$ cat src/rtl/pd_crc_pkg.sv
// Shared CRC-32 (reflected) constants, checker state encoding and the byte-step function.
// Used by both the receive checker and the transmit-side generator.
package pd_crc_pkg;

    localparam logic [31:0] CRC_POLY_REFL = 32'hEDB88320;
    localparam logic [31:0] CRC_INIT      = 32'hFFFFFFFF;
    localparam logic [31:0] CRC_RESIDUE   = 32'hDEBB20E3;

    typedef enum logic [1:0] {
        ST_IDLE = 2'd0,
        ST_RUN  = 2'd1,
        ST_DONE = 2'd2
    } state_t;

    // Advance the reflected CRC register by one byte, LSB of the byte first.
    function automatic logic [31:0] crc32_step(input logic [31:0] crc, input logic [7:0] data);
        logic [31:0] c;
        c = crc ^ {24'h000000, data};
        for (int i = 0; i < 8; i++) begin
            c = c[0] ? ((c >> 1) ^ CRC_POLY_REFL) : (c >> 1);
        end
        return c;
    endfunction

endpackage

$ cat src/rtl/pd_crc32_lfsr.sv
// Byte-wide CRC-32 register with a synchronous init-and-advance and an enable.
// Direction-agnostic, so the transmit-side generator can reuse it unchanged.
module pd_crc32_lfsr (
    input  logic        clock,
    input  logic        nrst,
    input  logic        i_init,
    input  logic        i_en,
    input  logic [7:0]  i_data,
    output logic [31:0] o_crc,
    output logic [31:0] o_crc_next
);
    import pd_crc_pkg::*;

    logic [31:0] r_crc;
    logic [31:0] w_base;

    // i_init seeds from CRC_INIT and folds in the current byte in the same cycle.
    assign w_base     = i_init ? CRC_INIT : r_crc;
    assign o_crc_next = crc32_step(w_base, i_data);
    assign o_crc      = r_crc;

    always_ff @(posedge clock or negedge nrst) begin
        if (!nrst) begin
            r_crc <= CRC_INIT;
        end else if (i_en) begin
            r_crc <= o_crc_next;
        end
    end

endmodule

$ cat src/rtl/pd_crc32_check.sv
// Receive-side CRC-32 frame checker: FSM, saturating byte counter and registered verdict.
// The CRC register itself lives in pd_crc32_lfsr.
module pd_crc32_check #(
    parameter int MAX_BYTES = 34,
    parameter int MIN_BYTES = 6
) (
    input  logic        clock,
    input  logic        nrst,
    input  logic        sop,
    input  logic        eop,
    input  logic        din_vld,
    input  logic [7:0]  din,
    output logic        busy,
    output logic        done,
    output logic        crc_ok,
    output logic        len_err,
    output logic [5:0]  byte_cnt,
    output logic [31:0] crc_o
);
    import pd_crc_pkg::*;

    localparam logic [5:0] MAX_C   = 6'(MAX_BYTES);
    localparam logic [5:0] MIN_C   = 6'(MIN_BYTES);
    localparam logic [5:0] CNT_SAT = 6'd63;

    state_t      r_state;
    state_t      w_state_next;
    logic        w_start;
    logic        w_adv;
    logic        w_end;
    logic [5:0]  w_cnt_next;
    logic        w_over;
    logic        w_under;
    logic [5:0]  r_byte_cnt;
    logic        r_crc_ok;
    logic        r_len_err;
    logic [31:0] w_crc;
    logic [31:0] w_crc_next;

    pd_crc32_lfsr u_lfsr (
        .clock      (clock),
        .nrst       (nrst),
        .i_init     (w_start),
        .i_en       (w_start | w_adv),
        .i_data     (din),
        .o_crc      (w_crc),
        .o_crc_next (w_crc_next)
    );

    always_ff @(posedge clock or negedge nrst) begin
        if (!nrst) begin
            r_state <= ST_IDLE;
        end else begin
            r_state <= w_state_next;
        end
    end

    // A valid sop restarts a frame from any state, including the DONE cycle.
    always_comb begin
        w_start      = din_vld & sop;
        w_adv        = din_vld & ~sop & (r_state == ST_RUN);
        w_end        = eop & (w_start | w_adv);
        w_state_next = r_state;
        w_cnt_next   = r_byte_cnt;
        case (r_state)
            ST_IDLE: if (w_start) w_state_next = ST_RUN;
            ST_RUN:  w_state_next = ST_RUN;
            ST_DONE: w_state_next = w_start ? ST_RUN : ST_IDLE;
            default: w_state_next = ST_IDLE;
        endcase
        if (w_end) begin
            w_state_next = ST_DONE;
        end
        if (w_start) begin
            w_cnt_next = 6'd1;
        end else if (w_adv && (r_byte_cnt != CNT_SAT)) begin
            w_cnt_next = r_byte_cnt + 6'd1;
        end
    end

    assign w_over  = (w_cnt_next > MAX_C);
    assign w_under = (w_cnt_next < MIN_C);

    // Overlength is flagged as soon as it happens; the ok/fail verdict lands with eop.
    always_ff @(posedge clock or negedge nrst) begin
        if (!nrst) begin
            r_byte_cnt <= 6'd0;
            r_crc_ok   <= 1'b0;
            r_len_err  <= 1'b0;
        end else begin
            r_byte_cnt <= w_cnt_next;
            if (w_start) begin
                r_crc_ok  <= 1'b0;
                r_len_err <= eop;
            end else if (w_adv) begin
                r_len_err <= r_len_err | w_over | (eop & w_under);
                if (eop) begin
                    r_crc_ok <= (w_crc_next == CRC_RESIDUE) & ~w_over & ~w_under & ~r_len_err;
                end
            end
        end
    end

    assign busy     = (r_state == ST_RUN);
    assign done     = (r_state == ST_DONE);
    assign crc_ok   = r_crc_ok;
    assign len_err  = r_len_err;
    assign byte_cnt = r_byte_cnt;
    assign crc_o    = ~w_crc;

endmodule
$ cat config.mk
export PLATFORM = asap7
export DESIGN_NAME = pd_crc32_check
export DESIGN_NICKNAME = d
export VERILOG_FILES = /design/src/rtl/pd_crc_pkg.sv /design/src/rtl/pd_crc32_lfsr.sv /design/src/rtl/pd_crc32_check.sv
export SDC_FILE = /design/constraint.sdc
export NUM_CORES = 1
export LEC_CHECK = 0
export ABC_AREA = 1
export ABC_CLOCK_PERIOD_IN_PS = 585
export BUFFER_PORTS_ARGS = -buffer_cell BUFx2_ASAP7_75t_R
export CORE_MARGIN = 3
export CORE_UTILIZATION = 30
export CORNER = BC
export DETAILED_ROUTE_END_ITERATION = 8
export HOLD_SLACK_MARGIN = 12.0
export REMOVE_ABC_BUFFERS = 1
export SLEW_MARGIN = 15
export SYNTH_ARGS = -nofsm -noshare
export SYNTH_HDL_FRONTEND = slang
export SYNTH_HIERARCHICAL = 1
export SYNTH_MINIMUM_KEEP_SIZE = 0
export SYNTH_SLANG_ARGS = --single-unit
$ cat constraint.sdc
# times in ps, capacitances in fF
create_clock -name clock -period 585 [get_ports clock]
set_input_delay 58.5 -clock clock [delete_from_list [all_inputs] [get_ports clock]]
set_output_delay 58.5 -clock clock [all_outputs]
set_load 2 [all_outputs]
==> results of run 1 <==
[cells in the mapped netlist]
cell | n | area (um2)
INVx1 | 95 | 4.16
NOR2x1 | 64 | 5.60
XOR2x2 | 47 | 7.54
DFFASRHQNx1 | 42 | 15.9
AO21x1 | 31 | 2.71
NAND2x1 | 24 | 2.10
OAI21x1 | 16 | 1.87
XNOR2x2 | 16 | 2.57
AOI21x1 | 14 | 1.63
AND2x2 | 11 | 0.962
NAND2x2 | 10 | 1.46
NAND3x1 | 10 | 1.60
BUFx2 | 7 | 0.510
INVx2 | 6 | 0.350
AND4x1 | 4 | 0.408
BUFx6f | 4 | 0.583
INVx3 | 4 | 0.292
NOR2x2 | 4 | 0.583
OR2x2 | 4 | 0.350
NAND3x2 | 3 | 0.875
OR4x1 | 3 | 0.306
AND5x1 | 2 | 0.233
TIEHIx1 | 2 | 0.0875
AO21x2 | 1 | 0.102
BUFx12f | 1 | 0.262
BUFx5 | 1 | 0.117
INVx4 | 1 | 0.0875
NOR3x1 | 1 | 0.160
XOR2x1 | 1 | 0.175
[per-stage QoR]
stage          power (uW)  worst slack (ps)  hold slack [ps]
2_1_floorplan         969               174             32.7
3_3_place_gp         1100               177             49.7
5_1_grt              1210               205             25.1
6_report             1160               215             26.2
3_5_place_dp         1100               173             50.5
4_1_cts              1170               219             26.0
[worst max-delay path: cells and delay by family]
kind                      cells  cell delay [ps]
and+or+nand+nor               9              188
xor gates and xnor gates      2               75
AOI/OAI and AO/OA             2               22
buffers and inverters         2               43
[layout make-up]
| cell class | instances | area share [%] |
|---|---|---|
| tie | 42 | 2.98 |
| clock buffer | 5 | 0.829 |
| sequential | 42 | 25.9 |
| clock inverter | 3 | 0.473 |
| multi-input combinational | 266 | 50.7 |
| tap | 96 | 4.55 |
| timing repair buffer | 56 | 6.68 |
| inverter | 106 | 7.93 |
[registers in the layout, summed over array words and instances (netlist names)]
register      flops
u_lfsr/o_crc     32
byte_cnt          6
len_err           1
crc_ok            1
r_state           2
[worst paths after layout]
check	startpoint	end	slack (ps)	cells after the start
worst max-delay path	din_vld	crc_ok$_DFFE_PN0P_	215	15
worst min-delay path	eop	r_state[1]$_DFFE_PN0P_	26	2
worst max register to register	u_lfsr/o_crc[0]$_DFFE_PN1P_	crc_ok$_DFFE_PN0P_	261	13
worst min register to register	crc_ok$_DFFE_PN0P_	crc_ok$_DFFE_PN0P_	50	2
max in group asynchronous	nrst	u_lfsr/o_crc[22]$_DFFE_PN1P_	467	1
min in group asynchronous	nrst	r_state[1]$_DFFE_PN0P_	49	1
[report_power, final]
| group | leakage, uW | total (uW) | switching, uW | internal [uW] |
|---|---|---|---|---|
| registers | 0.00477 | 210 | 42.7 | 167 |
| clock network | 0.000609 | 66.2 | 41.6 | 24.5 |
| logic | 0.0290 | 884 | 434 | 450 |
[cells by family after synthesis]
group           Yosys count
simple gates            140
compound gates           62
xor+xnor                 64
buf+inv                 119
flops                    42
other cells               2
[per-layer routing]
metal  share of wire [%]  GRT usage, %  up-vias
M7                     0             0        -
M3                    47          7.62      141
M4                   7.9          1.74       35
M2                    42          8.32     1878
M5                   2.6         0.883        0
M1                     -             -     1395
M6                     0             0        0
==> results.sh, run 1 <==
export IMPL_peakVddDrop_mv=3.31
export IMPL_fp_row_count=48
export IMPL_final_common_cell="INVx1"
export IMPL_wl_m3_um=546
export IMPL_die_width_um=19.4
export IMPL_power_density_nw_per_um2=18800
export IMPL_finalNonFillerCells=616
export IMPL_synth_fa_ha_area_share_pct=0
export IMPL_finalWirelength_um=1160
export IMPL_tns_ps=0
export IMPL_finalInstanceArea_um2=61.6
export IMPL_cts_setup_buffers=0
export IMPL_hold_class="primary input to flop"
export IMPL_cts_buffer_depth=2
export IMPL_initial_utilization_pct=31.0
export IMPL_setup_violations_final=0
export IMPL_areaGrowthSynthToFinish_pct=14.9
export IMPL_path_cells="BUFx2 -> AND2x2 -> INVx4 -> NAND3x1 -> NAND2x2 -> XOR2x2 -> XOR2x2 -> NAND2x1 -> AOI21x1 -> OR2x2 -> AND4x1 -> AND2x2 -> AND5x1 -> NAND2x1 -> OAI21x1"
export IMPL_p_leak_uw=0.0344
export IMPL_post_dp_hpwl_um=960
export IMPL_fin_skew_ps=4.55
export IMPL_synth_cell_types=29
export IMPL_worst_slew_pin_slew_ps=181
export IMPL_synth_seq_cells=42
export IMPL_wl_m2_um=492
export IMPL_yosys_area_share_simple_pct=27.3
export IMPL_yosysWarnings=33
export IMPL_crit_type="primary input to flop"
export IMPL_avgRoutedWirePerCell_um=1.89
export IMPL_m4_length_um=92
export IMPL_seq_area_frac_synth_pct=29.7
export IMPL_fin_util_pct=35.6
export IMPL_ant_nets=0
export IMPL_synth_comb_area_leader="simple AND/OR/NAND/NOR gates"
export IMPL_grt_max_degree=43
export IMPL_hold_viol_final=0
export IMPL_worstSetupStartpointType="primary input"
export IMPL_nets=532
export IMPL_dp_cells=608
export IMPL_root_buffer="BUFx4"
export IMPL_cts_tree="done"
export IMPL_placed_area_um2=60.8
export IMPL_synth_cells=429
export IMPL_drt_iter0_drc=75
export IMPL_maxSlewHeadroom_pct=43.4
export IMPL_die_y_um=19.4
export IMPL_cts_resized=0
export IMPL_clk_pin_slew_ps=23
export IMPL_layout_min_cycle_time_ps=370
export IMPL_clk_latency_ps=45
export IMPL_grt_ovfl_total=0
export IMPL_cp_slowest_stage_delay_ps=41
export IMPL_outcome="complete, no violations"
export IMPL_grt_pass1_vias=3359
export IMPL_synth_compound_area_share_pct=11.8
export IMPL_multi_input_area_um2=31.2
export IMPL_vias=3449
export IMPL_coreArea_um2=173
export IMPL_slowest_stage="AND2x2"
export IMPL_cts_hold_buf=0
export IMPL_vias_per_cell=5.60
export IMPL_n_fill_cell=885
export IMPL_synthesis_area_um2=53.6
export IMPL_grt_pass1_wl_um=1810
export IMPL_htree_levels=2
export IMPL_drc=0
export IMPL_path_max_fanout=16
export IMPL_synth_xor_area_share_pct=19.2
export IMPL_drv_cap=0
export IMPL_gp_congestion=0.545
export IMPL_fmax_mhz=2700
export IMPL_final_seq_area_um2=15.9
export IMPL_cts_buffers=5
export IMPL_io_pins=55
export IMPL_diodes=0
export IMPL_rsz0062_at_grt="no"
export IMPL_dieArea_um2=375
export IMPL_grt_use_total_pct=3.82
export IMPL_cts_num_sinks=42
export IMPL_port_buffers=54
export IMPL_cp_required_ps=615
export IMPL_critPathArrivalTime_ps=400
export IMPL_cp_end_kind="flop"
export IMPL_final_max_slew_violation_count=0
export IMPL_first_pass_iters=4
export IMPL_drive_gt1_share_pct=32.9
export IMPL_syn_area_per_cell_um2=0.125
export IMPL_period_share_pct=63.2
export IMPL_most_common_layout_cells="INVx1 (95), NOR2x1 (64), BUFx2 (54), XOR2x2 (47)"
No activity file was read; power rests on OpenSTA's default activity.
==> inputs of run 2 (changes only) <==
Settings changed: ABC_CLOCK_PERIOD_IN_PS 585 to 330.
Clock period 585 ps to 330 ps, I/O delays scaled along.
==> results.sh, run 2 (synthesized netlist as in run 1, its figures left out) <==
export IMPL_most_common_layout_cells="INVx1 (95), NOR2x1 (64), BUFx2 (55), XOR2x2 (47)"
export IMPL_cp_required_ps=361
export IMPL_hold_class="primary input to flop"
export IMPL_coreArea_um2=173
export IMPL_first_pass_iters=4
export IMPL_cellInternalPower_uw=1210
export IMPL_p_leak_uw=0.0362
export IMPL_finalInstanceArea_um2=63.8
export IMPL_whs_ps=14.7
export IMPL_n_fill_cell=889
export IMPL_root_buffer="BUFx4"
export IMPL_cts_tree="done"
export IMPL_fin_util_pct=36.9
export IMPL_finalWirelength_um=1190
export IMPL_power_density_nw_per_um2=33600
export IMPL_gp_congestion=0.550
export IMPL_cts_buffers=5
export IMPL_grt_pass1_vias=3435
export IMPL_largest_reg_flops=32
export IMPL_period_share_pct=93.5
export IMPL_die_y_um=19.4
export IMPL_layout_setup_ws_ps=21.5
export IMPL_areaGrowthSynthToFinish_pct=19.1
export IMPL_initial_utilization_pct=31.0
export IMPL_fmax_mhz=3240
export IMPL_drc=0
export IMPL_ff2ff_path_depth=13
export IMPL_rsz0062_at_grt="no"
export IMPL_htree_levels=2
export IMPL_port_buffers=54
export IMPL_grt_ovfl_total=0
export IMPL_setup_violations_final=0
export IMPL_nets=556
export IMPL_io_pins=55
export IMPL_avgRoutedWirePerCell_um=1.87
export IMPL_cp_end_kind="flop"
export IMPL_drive_gt1_share_pct=35.8
export IMPL_fin_skew_ps=3.68
export IMPL_hold_viol_final=0
export IMPL_dieArea_um2=375
export IMPL_power_frac_seq_pct=17.4
export IMPL_final_seq_area_um2=15.9
export IMPL_final_max_slew_violation_count=0
export IMPL_clkPwrFrac_pct=5.5
export IMPL_worstSetupStartpointType="flop"
export IMPL_m4_length_um=99
export IMPL_wl_m2_um=497
export IMPL_grt_pass1_wl_um=1850
export IMPL_drv_cap=0
export IMPL_place_ws_ps=2.11
export IMPL_vias=3574
export IMPL_cts_buffer_depth=2
export IMPL_vias_per_cell=5.58
export IMPL_top_layer="M5"
export IMPL_maxSlewHeadroom_pct=41.3
export IMPL_cts_setup_buffers=0
export IMPL_post_dp_hpwl_um=1010
export IMPL_switching_share_pct=43.8
export IMPL_multi_input_area_um2=31.2
export IMPL_drt_iter0_drc=34
export IMPL_outcome="complete, no violations"
export IMPL_cts_num_sinks=42
export IMPL_grt_max_degree=43
export IMPL_clk_pin_slew_ps=22
export IMPL_diodes=0
export IMPL_ant_nets=0
export IMPL_critPathArrivalTime_ps=340
export IMPL_switching_power_uw=939
export IMPL_wl_m3_um=570
export IMPL_crit_type="flop to flop"
export IMPL_placed_area_um2=63.0
export IMPL_combPwrFrac_pct=77.1
export IMPL_final_common_cell="INVx1"
export IMPL_holdPathStages=3
export IMPL_fp_row_count=48
export IMPL_die_width_um=19.4
export IMPL_layout_min_cycle_time_ps=309
export IMPL_path_max_fanout=5
export IMPL_clk_latency_ps=45
export IMPL_worst_slew_pin_slew_ps=188
export IMPL_grt_use_total_pct=3.89
export IMPL_peakVddDrop_mv=5.75
==> run 2: changes by cell type in the layout (fill, tap and decap cells not counted) <==
| cell | delta |
|---|---|
| BUFx2 | +1 |
| BUFx3 | +20 |
| BUFx6f | +3 |
==> run 2: through the flow <==
stage | total power, uW | TNS, ps | cells
after floorplan | 1720 | -55.8 | 456
after global placement | 2040 | 0 | 631
after detailed placement | 2040 | 0 | 631
after CTS | 2170 | 0 | 640
after global routing | 2240 | 0 | 640
final | 2140 | 0 | 640
==> run 2: final timing paths <==
path	start	to	slack, ps
setup / recovery	u_lfsr/o_crc[1]$_DFFE_PN1P_	crc_ok$_DFFE_PN0P_	21
hold / removal	eop	r_state[1]$_DFFE_PN0P_	15
setup reg to reg	u_lfsr/o_crc[1]$_DFFE_PN1P_	crc_ok$_DFFE_PN0P_	21
hold reg to reg	len_err$_DFFE_PN0P_	crc_ok$_DFFE_PN0P_	50
max in group asynchronous	nrst	u_lfsr/o_crc[19]$_DFFE_PN1P_	235
min in group asynchronous	nrst	r_state[1]$_DFFE_PN0P_	25
==> run 2: routing by layer <==
layer	track usage [%]	vias up
M7	0	-
M6	0	0
M5	0.840	0
M4	1.68	30
M3	7.76	141
M2	8.58	1960
M1	-	1443
==> run 2: timing repair <==
action | CTS | global route
resized for setup | 0 | 0
hold buffers | 1 | 0
endpoints found under the hold margin | 3 | 0
endpoints found under the setup margin | 0 | 0
==> run 2: worst max-delay path, stage by stage (launching register included) <==
cell,delay [ps]
DFFASRHQNx1,60
INVx2,13
OAI21x1,11
NAND2x2,16
XNOR2x2,33
XOR2x2,34
NAND2x1,13
AOI21x1,14
OR2x2,16
AND4x1,21
AND2x2,14
AND5x1,30
NAND2x1,8
OAI21x1,9
==> run 2: power groups by stage <==
stage | logic [uW] | registers, uW | clock network, uW
floorplan | 1350 | 371 | 0
global placement | 1660 | 379 | 0
detailed placement | 1660 | 380 | 0
CTS | 1670 | 374 | 121
global route | 1730 | 380 | 126
finish | 1650 | 373 | 117
==> run 2: layout make-up <==
class                           instances  share of cell area (%)
Clock buffer                            5                   0.799
Timing Repair Buffer                   80                    9.98
Inverter                              106                    7.65
Multi-Input combinational cell        266                    48.9
Clock inverter                          3                   0.457
Tap cell                               96                    4.38
Sequential cell                        42                    24.9
Tie cell                               42                    2.88
==> inputs of run 3 (changes only) <==
Settings changed: SETUP_SLACK_MARGIN from default to 40.0.
==> results.sh, run 3 (synthesized netlist as in run 1, its figures left out) <==
export IMPL_finalNonFillerCells=663
export IMPL_setup_violations_final=0
export IMPL_ff2ff_path_depth=13
export IMPL_fp_row_count=48
export IMPL_grt_pass1_vias=3567
export IMPL_vias_per_cell=5.55
export IMPL_n_fill_cell=891
export IMPL_avgRoutedWirePerCell_um=1.85
export IMPL_layout_setup_ws_ps=36.0
export IMPL_grt_ovfl_total=0
export IMPL_die_width_um=19.4
export IMPL_initial_utilization_pct=31.0
export IMPL_grt_pass1_wl_um=1890
export IMPL_period_share_pct=89.1
export IMPL_grt_use_total_pct=3.98
export IMPL_path_max_fanout=4
export IMPL_maxSlewHeadroom_pct=41.3
export IMPL_final_seq_area_um2=15.9
export IMPL_reg2reg_to="crc_ok$_DFFE_PN0P_"
export IMPL_grt_max_degree=43
export IMPL_multi_input_area_um2=31.7
export IMPL_peakVddDrop_mv=6.16
export IMPL_clk_latency_ps=45
export IMPL_cts_num_sinks=42
export IMPL_final_max_slew_violation_count=0
export IMPL_drv_cap=0
export IMPL_most_common_layout_cells="INVx1 (95), NOR2x1 (64), BUFx2 (55), XOR2x2 (47)"
export IMPL_drive_gt1_share_pct=39.5
export IMPL_critPathArrivalTime_ps=325
export IMPL_rsz0062_at_grt="yes"
export IMPL_p_leak_uw=0.0384
export IMPL_cp_required_ps=361
export IMPL_areaGrowthSynthToFinish_pct=24.1
export IMPL_rrSetupSlack_ps=36
export IMPL_root_buffer="BUFx4"
export IMPL_crit_type="flop to flop"
export IMPL_first_pass_iters=4
export IMPL_design_power_total_uw=2300
export IMPL_drt_iter0_drc=37
export IMPL_nets=579
export IMPL_finalWirelength_um=1220
export IMPL_gp_congestion=0.550
export IMPL_fmax_mhz=3400
export IMPL_dieArea_um2=375
export IMPL_tns_ps=0
export IMPL_dp_cells=631
export IMPL_reg2reg_from="u_lfsr/o_crc[0]$_DFFE_PN1P_"
export IMPL_place_ws_ps=2.11
export IMPL_power_density_nw_per_um2=34600
export IMPL_cts_buffer_depth=2
export IMPL_post_dp_hpwl_um=1010
export IMPL_die_y_um=19.4
export IMPL_outcome="complete, no violations"
export IMPL_htree_levels=2
export IMPL_largest_reg_flops=32
export IMPL_final_common_cell="INVx1"
export IMPL_holdPathStages=3
export IMPL_port_buffers=54
export IMPL_ant_nets=0
export IMPL_cts_buffers=5
export IMPL_hp_start="eop"
export IMPL_hold_class="primary input to flop"
export IMPL_clk_pin_slew_ps=22
export IMPL_coreArea_um2=173
export IMPL_hold_viol_final=0
export IMPL_drc=0
export IMPL_diodes=0
export IMPL_fin_skew_ps=3.48
export IMPL_worstHoldEndpoint="r_state[1]$_DFFE_PN0P_"
export IMPL_io_pins=55
export IMPL_cts_tree="done"
export IMPL_layout_min_cycle_time_ps=294
export IMPL_worst_slew_pin_slew_ps=188
export IMPL_worstSetupStartpointType="flop"
export IMPL_cp_end_kind="flop"
export IMPL_vias=3680
[run 3: where the power goes]
group | total (uW) | internal (uW) | switching (uW) | leakage [uW]
Clock | 118 | 43.5 | 74.0 | 0.000609
Sequential | 368 | 297 | 71.6 | 0.00477
Combinational | 1820 | 973 | 844 | 0.0330
Total | 2300 | 1310 | 990 | 0.0384
[run 3: worst max path at each step]
stage / cells past startpoint / from / endpoint
finish: 13 / u_lfsr/o_crc[0]$_DFFE_PN1P_ / crc_ok$_DFFE_PN0P_
global route: 13 / u_lfsr/o_crc[0]$_DFFE_PN1P_ / crc_ok$_DFFE_PN0P_
CTS: 13 / u_lfsr/o_crc[0]$_DFFE_PN1P_ / crc_ok$_DFFE_PN0P_
detailed placement: 15 / sop / crc_ok$_DFFE_PN0P_
global placement: 16 / sop / crc_ok$_DFFE_PN0P_
floorplan: 14 / din_vld / crc_ok$_DFFE_PN0P_
[run 3: worst max-delay path, stage by stage, from the launching register on]
cell         delay [ps]
DFFASRHQNx1          55
INVx2                12
OAI21x1              11
NAND2x2              14
XOR2x2               32
BUFx6f               16
XNOR2x2              26
XOR2x2               25
INVx2                 5
OR4x1                27
NOR2x1                9
AND5x2               30
NAND2x1               7
OAI21x1               8
[run 3: routing by layer]
layer	vias up	part of all wire (%)	wire length, um	GRT usage (%)
M3	157	49	594	8.06
M5	0	2.3	28	0.840
M7	-	0	0	0
M2	2002	41	503	8.67
M6	0	0	0	0
M1	1488	-	-	-
M4	33	8.0	98	1.67
[run 3: cell type report]
| type | count | share of cell area, % |
|---|---|---|
| multi-input combinational | 266 | 47.7 |
| timing repair buffer | 103 | 12.9 |
| tie | 42 | 2.76 |
| tap | 96 | 4.21 |
| inverter | 106 | 7.34 |
| clock inverter | 3 | 0.439 |
| clock buffer | 5 | 0.767 |
| sequential | 42 | 23.9 |
[run 3: per-stage QoR]
step / cell area (um2) / hold slack (ps) / utilization (%)
after global placement: 63.0 / 49.8 / 36.4
final: 66.5 / 14.7 / 38.5
after detailed placement: 63.0 / 49.7 / 36.4
after floorplan: 53.9 / 7.21 / -
after global routing: 66.5 / 14.3 / 38.5
after CTS: 65.9 / 14.2 / 38.1
[run 3: what timing repair did]
item                                   in CTS  in global routing
gates resized for setup                     6                  3
setup endpoints to repair                   1                  1
hold buffers                                1                  0
setup buffers                              19                  4
pin swaps                                  35                 18
cloned                                      0                  0
endpoints found under the hold margin       3                  0
